[src/rtl/instr_encoder_loader.sv]
// Assembles symbolic instruction requests into 32-bit MIPS words and streams
// them into instruction memory, optionally padding a NOP after each branch/jump.
module instr_encoder_loader #(
    parameter int unsigned ADDR_W         = 10,
    parameter int unsigned BASE_ADDR      = 0,
    parameter int unsigned DEPTH          = 256,
    parameter int unsigned PAD_DELAY_SLOT = 1
) (
    input  logic              clk,
    input  logic              rst_n,
    input  logic              start,
    input  logic              in_valid,
    output logic              in_ready,
    input  logic [4:0]        mnem,
    input  logic [4:0]        rs,
    input  logic [4:0]        rt,
    input  logic [4:0]        rd,
    input  logic [4:0]        shamt,
    input  logic [15:0]       imm,
    input  logic [25:0]       target,
    output logic              wr_en,
    output logic [ADDR_W-1:0] wr_addr,
    output logic [31:0]       wr_data,
    output logic [ADDR_W-1:0] word_count,
    output logic              full,
    output logic              err
);

    localparam int unsigned DATA_W = 32;
    localparam logic [ADDR_W-1:0] BASE      = ADDR_W'(BASE_ADDR);
    localparam logic [ADDR_W-1:0] LAST_CNT  = ADDR_W'(DEPTH - 1);
    localparam logic [ADDR_W-1:0] WORD_STEP = ADDR_W'(4);

    localparam logic [4:0] M_NOP  = 5'd0,  M_ADD  = 5'd1,  M_SUB  = 5'd2,  M_AND  = 5'd3;
    localparam logic [4:0] M_OR   = 5'd4,  M_XOR  = 5'd5,  M_NOR  = 5'd6,  M_SLT  = 5'd7;
    localparam logic [4:0] M_SLL  = 5'd8,  M_SRL  = 5'd9,  M_JR   = 5'd10, M_MUL  = 5'd11;
    localparam logic [4:0] M_ADDI = 5'd12, M_ANDI = 5'd13, M_ORI  = 5'd14, M_XORI = 5'd15;
    localparam logic [4:0] M_SLTI = 5'd16, M_LW   = 5'd17, M_SW   = 5'd18, M_SB   = 5'd19;
    localparam logic [4:0] M_LH   = 5'd20, M_LB   = 5'd21, M_SH   = 5'd22, M_BGEZ = 5'd23;
    localparam logic [4:0] M_BLTZ = 5'd24, M_BEQ  = 5'd25, M_BNE  = 5'd26, M_BGTZ = 5'd27;
    localparam logic [4:0] M_BLEZ = 5'd28, M_J    = 5'd29, M_JAL  = 5'd30, M_ILL  = 5'd31;

    localparam logic [5:0] OP_SPECIAL = 6'b000000, OP_REGIMM = 6'b000001, OP_MUL = 6'b011100;
    localparam logic [5:0] OP_J = 6'b000010, OP_JAL = 6'b000011, OP_BEQ = 6'b000100;
    localparam logic [5:0] OP_BNE = 6'b000101, OP_BLEZ = 6'b000110, OP_BGTZ = 6'b000111;
    localparam logic [5:0] OP_ADDI = 6'b001000, OP_SLTI = 6'b001010, OP_ANDI = 6'b001100;
    localparam logic [5:0] OP_ORI = 6'b001101, OP_XORI = 6'b001110, OP_LB = 6'b100000;
    localparam logic [5:0] OP_LH = 6'b100001, OP_LW = 6'b100011, OP_SB = 6'b101000;
    localparam logic [5:0] OP_SH = 6'b101001, OP_SW = 6'b101011;

    localparam logic [5:0] F_SLL = 6'b000000, F_SRL = 6'b000010, F_JR = 6'b001000;
    localparam logic [5:0] F_ADD = 6'b100000, F_SUB = 6'b100010, F_AND = 6'b100100;
    localparam logic [5:0] F_OR = 6'b100101, F_XOR = 6'b100110, F_NOR = 6'b100111;
    localparam logic [5:0] F_SLT = 6'b101010, F_MUL = 6'b000010;

    localparam logic [4:0] ZERO5 = 5'd0;
    localparam logic [4:0] RT_BGEZ = 5'd1;

    typedef enum logic [1:0] {IDLE, LOAD, PAD, FULL} state_t;

    state_t              state_q, state_d;
    logic [ADDR_W-1:0]   ptr_q, ptr_d;
    logic [ADDR_W-1:0]   cnt_d;
    logic [ADDR_W-1:0]   addr_d;
    logic [DATA_W-1:0]   data_d;
    logic                we_d, err_d;
    logic [DATA_W-1:0]   enc_word;
    logic                is_branch;

    function automatic logic [31:0] r_word(input logic [5:0] op, input logic [4:0] f_rs,
                                           input logic [4:0] f_rt, input logic [4:0] f_rd,
                                           input logic [4:0] f_sh, input logic [5:0] fn);
        return {op, f_rs, f_rt, f_rd, f_sh, fn};
    endfunction

    function automatic logic [31:0] i_word(input logic [5:0] op, input logic [4:0] f_rs,
                                           input logic [4:0] f_rt, input logic [15:0] f_imm);
        return {op, f_rs, f_rt, f_imm};
    endfunction

    // Mnemonic to machine word; unused or forced fields never come from the inputs.
    always_comb begin
        enc_word  = '0;
        is_branch = 1'b0;
        case (mnem)
            M_NOP:  enc_word = '0;
            M_ADD:  enc_word = r_word(OP_SPECIAL, rs, rt, rd, ZERO5, F_ADD);
            M_SUB:  enc_word = r_word(OP_SPECIAL, rs, rt, rd, ZERO5, F_SUB);
            M_AND:  enc_word = r_word(OP_SPECIAL, rs, rt, rd, ZERO5, F_AND);
            M_OR:   enc_word = r_word(OP_SPECIAL, rs, rt, rd, ZERO5, F_OR);
            M_XOR:  enc_word = r_word(OP_SPECIAL, rs, rt, rd, ZERO5, F_XOR);
            M_NOR:  enc_word = r_word(OP_SPECIAL, rs, rt, rd, ZERO5, F_NOR);
            M_SLT:  enc_word = r_word(OP_SPECIAL, rs, rt, rd, ZERO5, F_SLT);
            M_SLL:  enc_word = r_word(OP_SPECIAL, ZERO5, rt, rd, shamt, F_SLL);
            M_SRL:  enc_word = r_word(OP_SPECIAL, ZERO5, rt, rd, shamt, F_SRL);
            M_JR: begin
                enc_word  = r_word(OP_SPECIAL, rs, ZERO5, ZERO5, ZERO5, F_JR);
                is_branch = 1'b1;
            end
            M_MUL:  enc_word = r_word(OP_MUL, rs, rt, rd, ZERO5, F_MUL);
            M_ADDI: enc_word = i_word(OP_ADDI, rs, rt, imm);
            M_ANDI: enc_word = i_word(OP_ANDI, rs, rt, imm);
            M_ORI:  enc_word = i_word(OP_ORI, rs, rt, imm);
            M_XORI: enc_word = i_word(OP_XORI, rs, rt, imm);
            M_SLTI: enc_word = i_word(OP_SLTI, rs, rt, imm);
            M_LW:   enc_word = i_word(OP_LW, rs, rt, imm);
            M_SW:   enc_word = i_word(OP_SW, rs, rt, imm);
            M_SB:   enc_word = i_word(OP_SB, rs, rt, imm);
            M_LH:   enc_word = i_word(OP_LH, rs, rt, imm);
            M_LB:   enc_word = i_word(OP_LB, rs, rt, imm);
            M_SH:   enc_word = i_word(OP_SH, rs, rt, imm);
            M_BGEZ: begin
                enc_word  = i_word(OP_REGIMM, rs, RT_BGEZ, imm);
                is_branch = 1'b1;
            end
            M_BLTZ: begin
                enc_word  = i_word(OP_REGIMM, rs, ZERO5, imm);
                is_branch = 1'b1;
            end
            M_BEQ: begin
                enc_word  = i_word(OP_BEQ, rs, rt, imm);
                is_branch = 1'b1;
            end
            M_BNE: begin
                enc_word  = i_word(OP_BNE, rs, rt, imm);
                is_branch = 1'b1;
            end
            M_BGTZ: begin
                enc_word  = i_word(OP_BGTZ, rs, ZERO5, imm);
                is_branch = 1'b1;
            end
            M_BLEZ: begin
                enc_word  = i_word(OP_BLEZ, rs, ZERO5, imm);
                is_branch = 1'b1;
            end
            M_J: begin
                enc_word  = {OP_J, target};
                is_branch = 1'b1;
            end
            M_JAL: begin
                enc_word  = {OP_JAL, target};
                is_branch = 1'b1;
            end
            default: enc_word = '0;
        endcase
    end

    // Next-state and registered-output logic; start overrides everything else.
    always_comb begin
        state_d = state_q;
        ptr_d   = ptr_q;
        cnt_d   = word_count;
        err_d   = err;
        we_d    = 1'b0;
        addr_d  = wr_addr;
        data_d  = wr_data;
        if (start) begin
            state_d = LOAD;
            ptr_d   = BASE;
            cnt_d   = '0;
            err_d   = 1'b0;
        end else begin
            case (state_q)
                LOAD: begin
                    if (in_valid) begin
                        if (mnem == M_ILL) begin
                            err_d = 1'b1;
                        end else begin
                            we_d   = 1'b1;
                            addr_d = ptr_q;
                            data_d = enc_word;
                            ptr_d  = ptr_q + WORD_STEP;
                            cnt_d  = word_count + ADDR_W'(1);
                            if (word_count == LAST_CNT) begin
                                state_d = FULL;
                            end else if ((PAD_DELAY_SLOT != 0) && is_branch) begin
                                state_d = PAD;
                            end
                        end
                    end
                end
                PAD: begin
                    we_d    = 1'b1;
                    addr_d  = ptr_q;
                    data_d  = '0;
                    ptr_d   = ptr_q + WORD_STEP;
                    cnt_d   = word_count + ADDR_W'(1);
                    state_d = (word_count == LAST_CNT) ? FULL : LOAD;
                end
                default: state_d = state_q;
            endcase
        end
    end

    always_ff @(posedge clk or negedge rst_n) begin
        if (!rst_n) begin
            state_q    <= IDLE;
            ptr_q      <= BASE;
            word_count <= '0;
            err        <= 1'b0;
            wr_en      <= 1'b0;
            wr_addr    <= '0;
            wr_data    <= '0;
            in_ready   <= 1'b0;
            full       <= 1'b0;
        end else begin
            state_q    <= state_d;
            ptr_q      <= ptr_d;
            word_count <= cnt_d;
            err        <= err_d;
            wr_en      <= we_d;
            wr_addr    <= addr_d;
            wr_data    <= data_d;
            in_ready   <= (state_d == LOAD);
            full       <= (state_d == FULL);
        end
    end

endmodule
[config.mk]
export PLATFORM = ihp-sg13g2
export DESIGN_NAME = instr_encoder_loader
export DESIGN_NICKNAME = d
export VERILOG_FILES = /design/src/rtl/instr_encoder_loader.sv
export SDC_FILE = /design/constraint.sdc
export NUM_CORES = 1
export LEC_CHECK = 0
export BUFFER_PORTS_ARGS = -buffer_cell sg13g2_buf_2
export CELL_PAD_IN_SITES_DETAIL_PLACEMENT = 0
export CELL_PAD_IN_SITES_GLOBAL_PLACEMENT = 2
export CORE_UTILIZATION = 33
export DETAILED_ROUTE_END_ITERATION = 7
export GPL_ROUTABILITY_DRIVEN = 1
export PLACE_DENSITY_LB_ADDON = 0.3
export SYNTH_ARGS = -nofsm -noshare
export SYNTH_HDL_FRONTEND = slang
export SYNTH_SLANG_ARGS = --single-unit
[constraint.sdc]
create_clock -name clk -period 1.2 [get_ports clk]
set_input_delay 0.12 -clock clk [delete_from_list [all_inputs] [get_ports clk]]
set_output_delay 0.12 -clock clk [all_outputs]
set_load 0.01 [all_outputs]
==> impl_metrics.csv <==
group,metric,value,unit
yosys,synth-seq-cells,64,
clock_tree,clk_path_buf_depth,2,
setup_path,path_max_fanout,4,
clock_tree,clkTransAtPathRegs,0.03,ns
grt,gr-total-overflow,0,
timing,tightestPinTransition,0.273,ns
die,die_h,175,um
place,numPortBuffers,124,
setup_path,crit-reg2reg-launch,"word_count[5]",
grt,track_usage,7.26,%
timing,max_freq,0.897,GHz
clock_tree,clkLatencyLatePin,0.29,ns
routing,postRouteAntennaNets,0,
setup_path,critical_path.cell_chain,"nand4_1, nor4_2, buf_1, or3_1, and3_1",
layout,layout-drive-gt1-share,28.9,%
timing,drv_fanout,1,
layout,fin_cells,608,
timing,fin_worst_skew,0.00399,ns
setup_path,worstSetupPathDepth,5,
setup_path,crit_slowest_cell,"dfrbpq_1",
min_path,worstHoldStart,"rt[3]",
yosys,netlist.area_leader.share,48.4,%
run_status,failed_checks,"max-fanout violations",
run,maxCapViolations,0,
grt,busiest_layer,"Metal2",
grt,grt_use_metal3,12.9,%
grt,first_global_vias,3765,
die,die_area,30700,um^2
setup_path,cp-startpoint,"word_count[5]",
yosys,synth-xor-area-share,3.59,%
clock_tree,cts_max_level,4,
setup_path,cp.required,1.37,ns
die,std_cell_rows,36,
grt,antenna_found_initial,0,
run_status,outcome,"finished, violations left",
setup_path,path_delay_family,"simple AND/OR/NAND/NOR gates",
layout,diodes,0,
yosys,synthCells,405,
timing,whs,0.0113,ns
timing,min_period,1.11,ns
yosys,synth_compound_area_share,19.2,%
place,dp_hpwl,13400,um
yosys,synth_simple_gate_area_share,20.7,%
min_path,hp-class,"input port to register",
yosys,yosys-top-cells-area,"dfrbpq_1, o21ai_1, nand2_1",
setup_path,cp-start-kind,"register",
grt,grt_max_degree,17,
timing,setup_viol,0,
yosys,synth_area_leader_cell,"dfrbpq_1",
timing,min_period_over_period,92.9,%
yosys,synthMuxAreaShare,2.52,%
pwr,peakVddDrop,0.0152,V
setup_path,critPathKind,"register to register",
setup_path,crit_path_end_kind,"register",
pwr,leakage,690,nW
timing,setup_tns,0,ns
yosys,postSynth.topFlopCell,"dfrbpq_1",
yosys,ys_warn_count,1,
clock_tree,cts_root_buffer,"buf_8",
timing,grt_setup_unrepaired,"no",
yosys,synth_area,6480,um^2
yosys,syn_area_per_cell,16.0,um^2
setup_path,slowest_delay,0.21,ns
routing,post_drt_wl_per_cell,26.8,um
place,placed_cells,589,
grt,gr-usage-metal2,16.5,%
routing,drt-total-wl,16300,um
place,place_ws,-0.0206,ns
setup_path,cp.arrival,1.29,ns
setup_path,crit_buf_inv,1,
timing,worst_slack,0.0854,ns
die,tapcell.inserted,0,
routing,drc_errors,0,
routing,drt-initial-drc-count,119,
routing,viasPerCell,5.77,
die,core-area,19000,um^2
die,initial_core_util,34.1,%
timing,finalHoldViolCount,0,
yosys,synth_cell_types,34,
pwr,powerDensity,776,nW/um^2
grt,grt_pass1_wl,25100,um
yosys,synth_comb_area_leader,"simple AND/OR/NAND/NOR gates",
yosys,ys_seq_area_share,48.4,%
min_path,min_delay_path_depth,3,
die,die_w,175,um
timing,slew_viol_final,0,
place,place_congestion,0.557,
routing,dr.pass1.iters,4,
timing,slew_headroom,89.1,%
clock_tree,cts_tree,"done",
layout,syn2layout_area_growth,38.4,%
routing,vias,3506,
layout,n_fill_cell,1136,
clock_tree,cts_buffers,17,
grt,use_metal4,0,%
die,pin_count,127,
clock_tree,cts_sinks,64,
setup_path,ff2ff_path_depth,5,
layout,nNetsFinal,681,
## final cells by class
cell class / instances / area (um^2) / share of cell area [%]
Inverter: 13 / 70.8 / 0.790
Clock buffer: 17 / 749 / 8.36
Sequential cell: 64 / 3140 / 35.0
Multi-Input combinational cell: 300 / 2990 / 33.3
Tie cell: 2 / 14.5 / 0.162
Timing Repair Buffer: 212 / 2000 / 22.4
## cell usage after synthesis, types with 3 or more instances
cell type	count
and2_1	15
buf_2	10
nor2b_1	7
or3_1	8
xor2_1	10
o21ai_1	52
nor2_1	32
nand3_1	14
a21o_1	8
inv_1	13
a21oi_1	27
nand4_1	5
nand2_1	39
a221oi_1	11
mux2_1	9
dfrbpq_1	64
a22oi_1	22
buf_1	12
nor4_1	5
nand2b_1	10
xnor2_1	6
or2_1	3
nor3_1	7
buf_8	3
## through the flow
stage / total power, mW / cell area, um^2 / util, %
global placement: 4.22 / 8150 / 42.9
floorplan: 3.74 / 6480 / -
detailed placement: 4.23 / 8150 / 42.9
global route: 7.20 / 8960 / 47.1
finish: 6.95 / 8960 / 47.1
CTS: 7.01 / 8930 / 47.0
## what timing repair did
item | CTS | global route
endpoints found under the hold margin | 2 | 0
hold buffers | 2 | 0
endpoints found under the setup margin | 0 | 27
setup buffers | 0 | 0
gates resized for setup | 0 | 5
## report_power, final
group / internal (mW) / switching [mW]
Clock: 1.99 / 0.758
Combinational: 0.434 / 0.463
Sequential: 3.23 / 0.0792
## path summary, 6_finish.rpt
path / endpoint / slack [ns]
max: full / 0.09
min: wr_data[19] / 0.01
max reg2reg: full / 0.09
min reg2reg: wr_data[27] / 0.28
max in group asynchronous: wr_data[24] / 0.74
min in group asynchronous: err / 0.09
## tightest hold or removal path: stages
cell and delay [ns]:
buf_2 0.06, inv_1 0.03, o21ai_1 0.05
## cell families after synthesis
family / after synthesis
other cells: 1
compound gates: 122
mux: 9
xor+xnor: 16
simple gates: 153
flops: 64
buf+inv: 40
## per-layer routing
layer / routed length [um] / share of wire [%]
Metal2: 7930 / 49
Metal3: 8190 / 50
Metal4: 163 / 1.0
Metal5: 0 / 0
## flip-flops by register name, indices dropped and copies added, names as in the netlist
signal	flops
wr_addr	8
full	1
word_count	10
ptr_q	8
wr_data	32
in_ready	1
err	1
state_q	2
wr_en	1
## cells in the final DEF, fill, tap and decap left out, types with 11 or more instances in the layout
master and instances:
a21oi_1 27, a221oi_1 11, a22oi_1 22, and2_1 15, buf_1 58, buf_16 16, buf_2 139, buf_8 12
dfrbpq_1 64, inv_1 13, nand2_1 39, nand3_1 14, nor2_1 32, o21ai_1 52
Note: power is estimated with default switching activity, not from simulation.
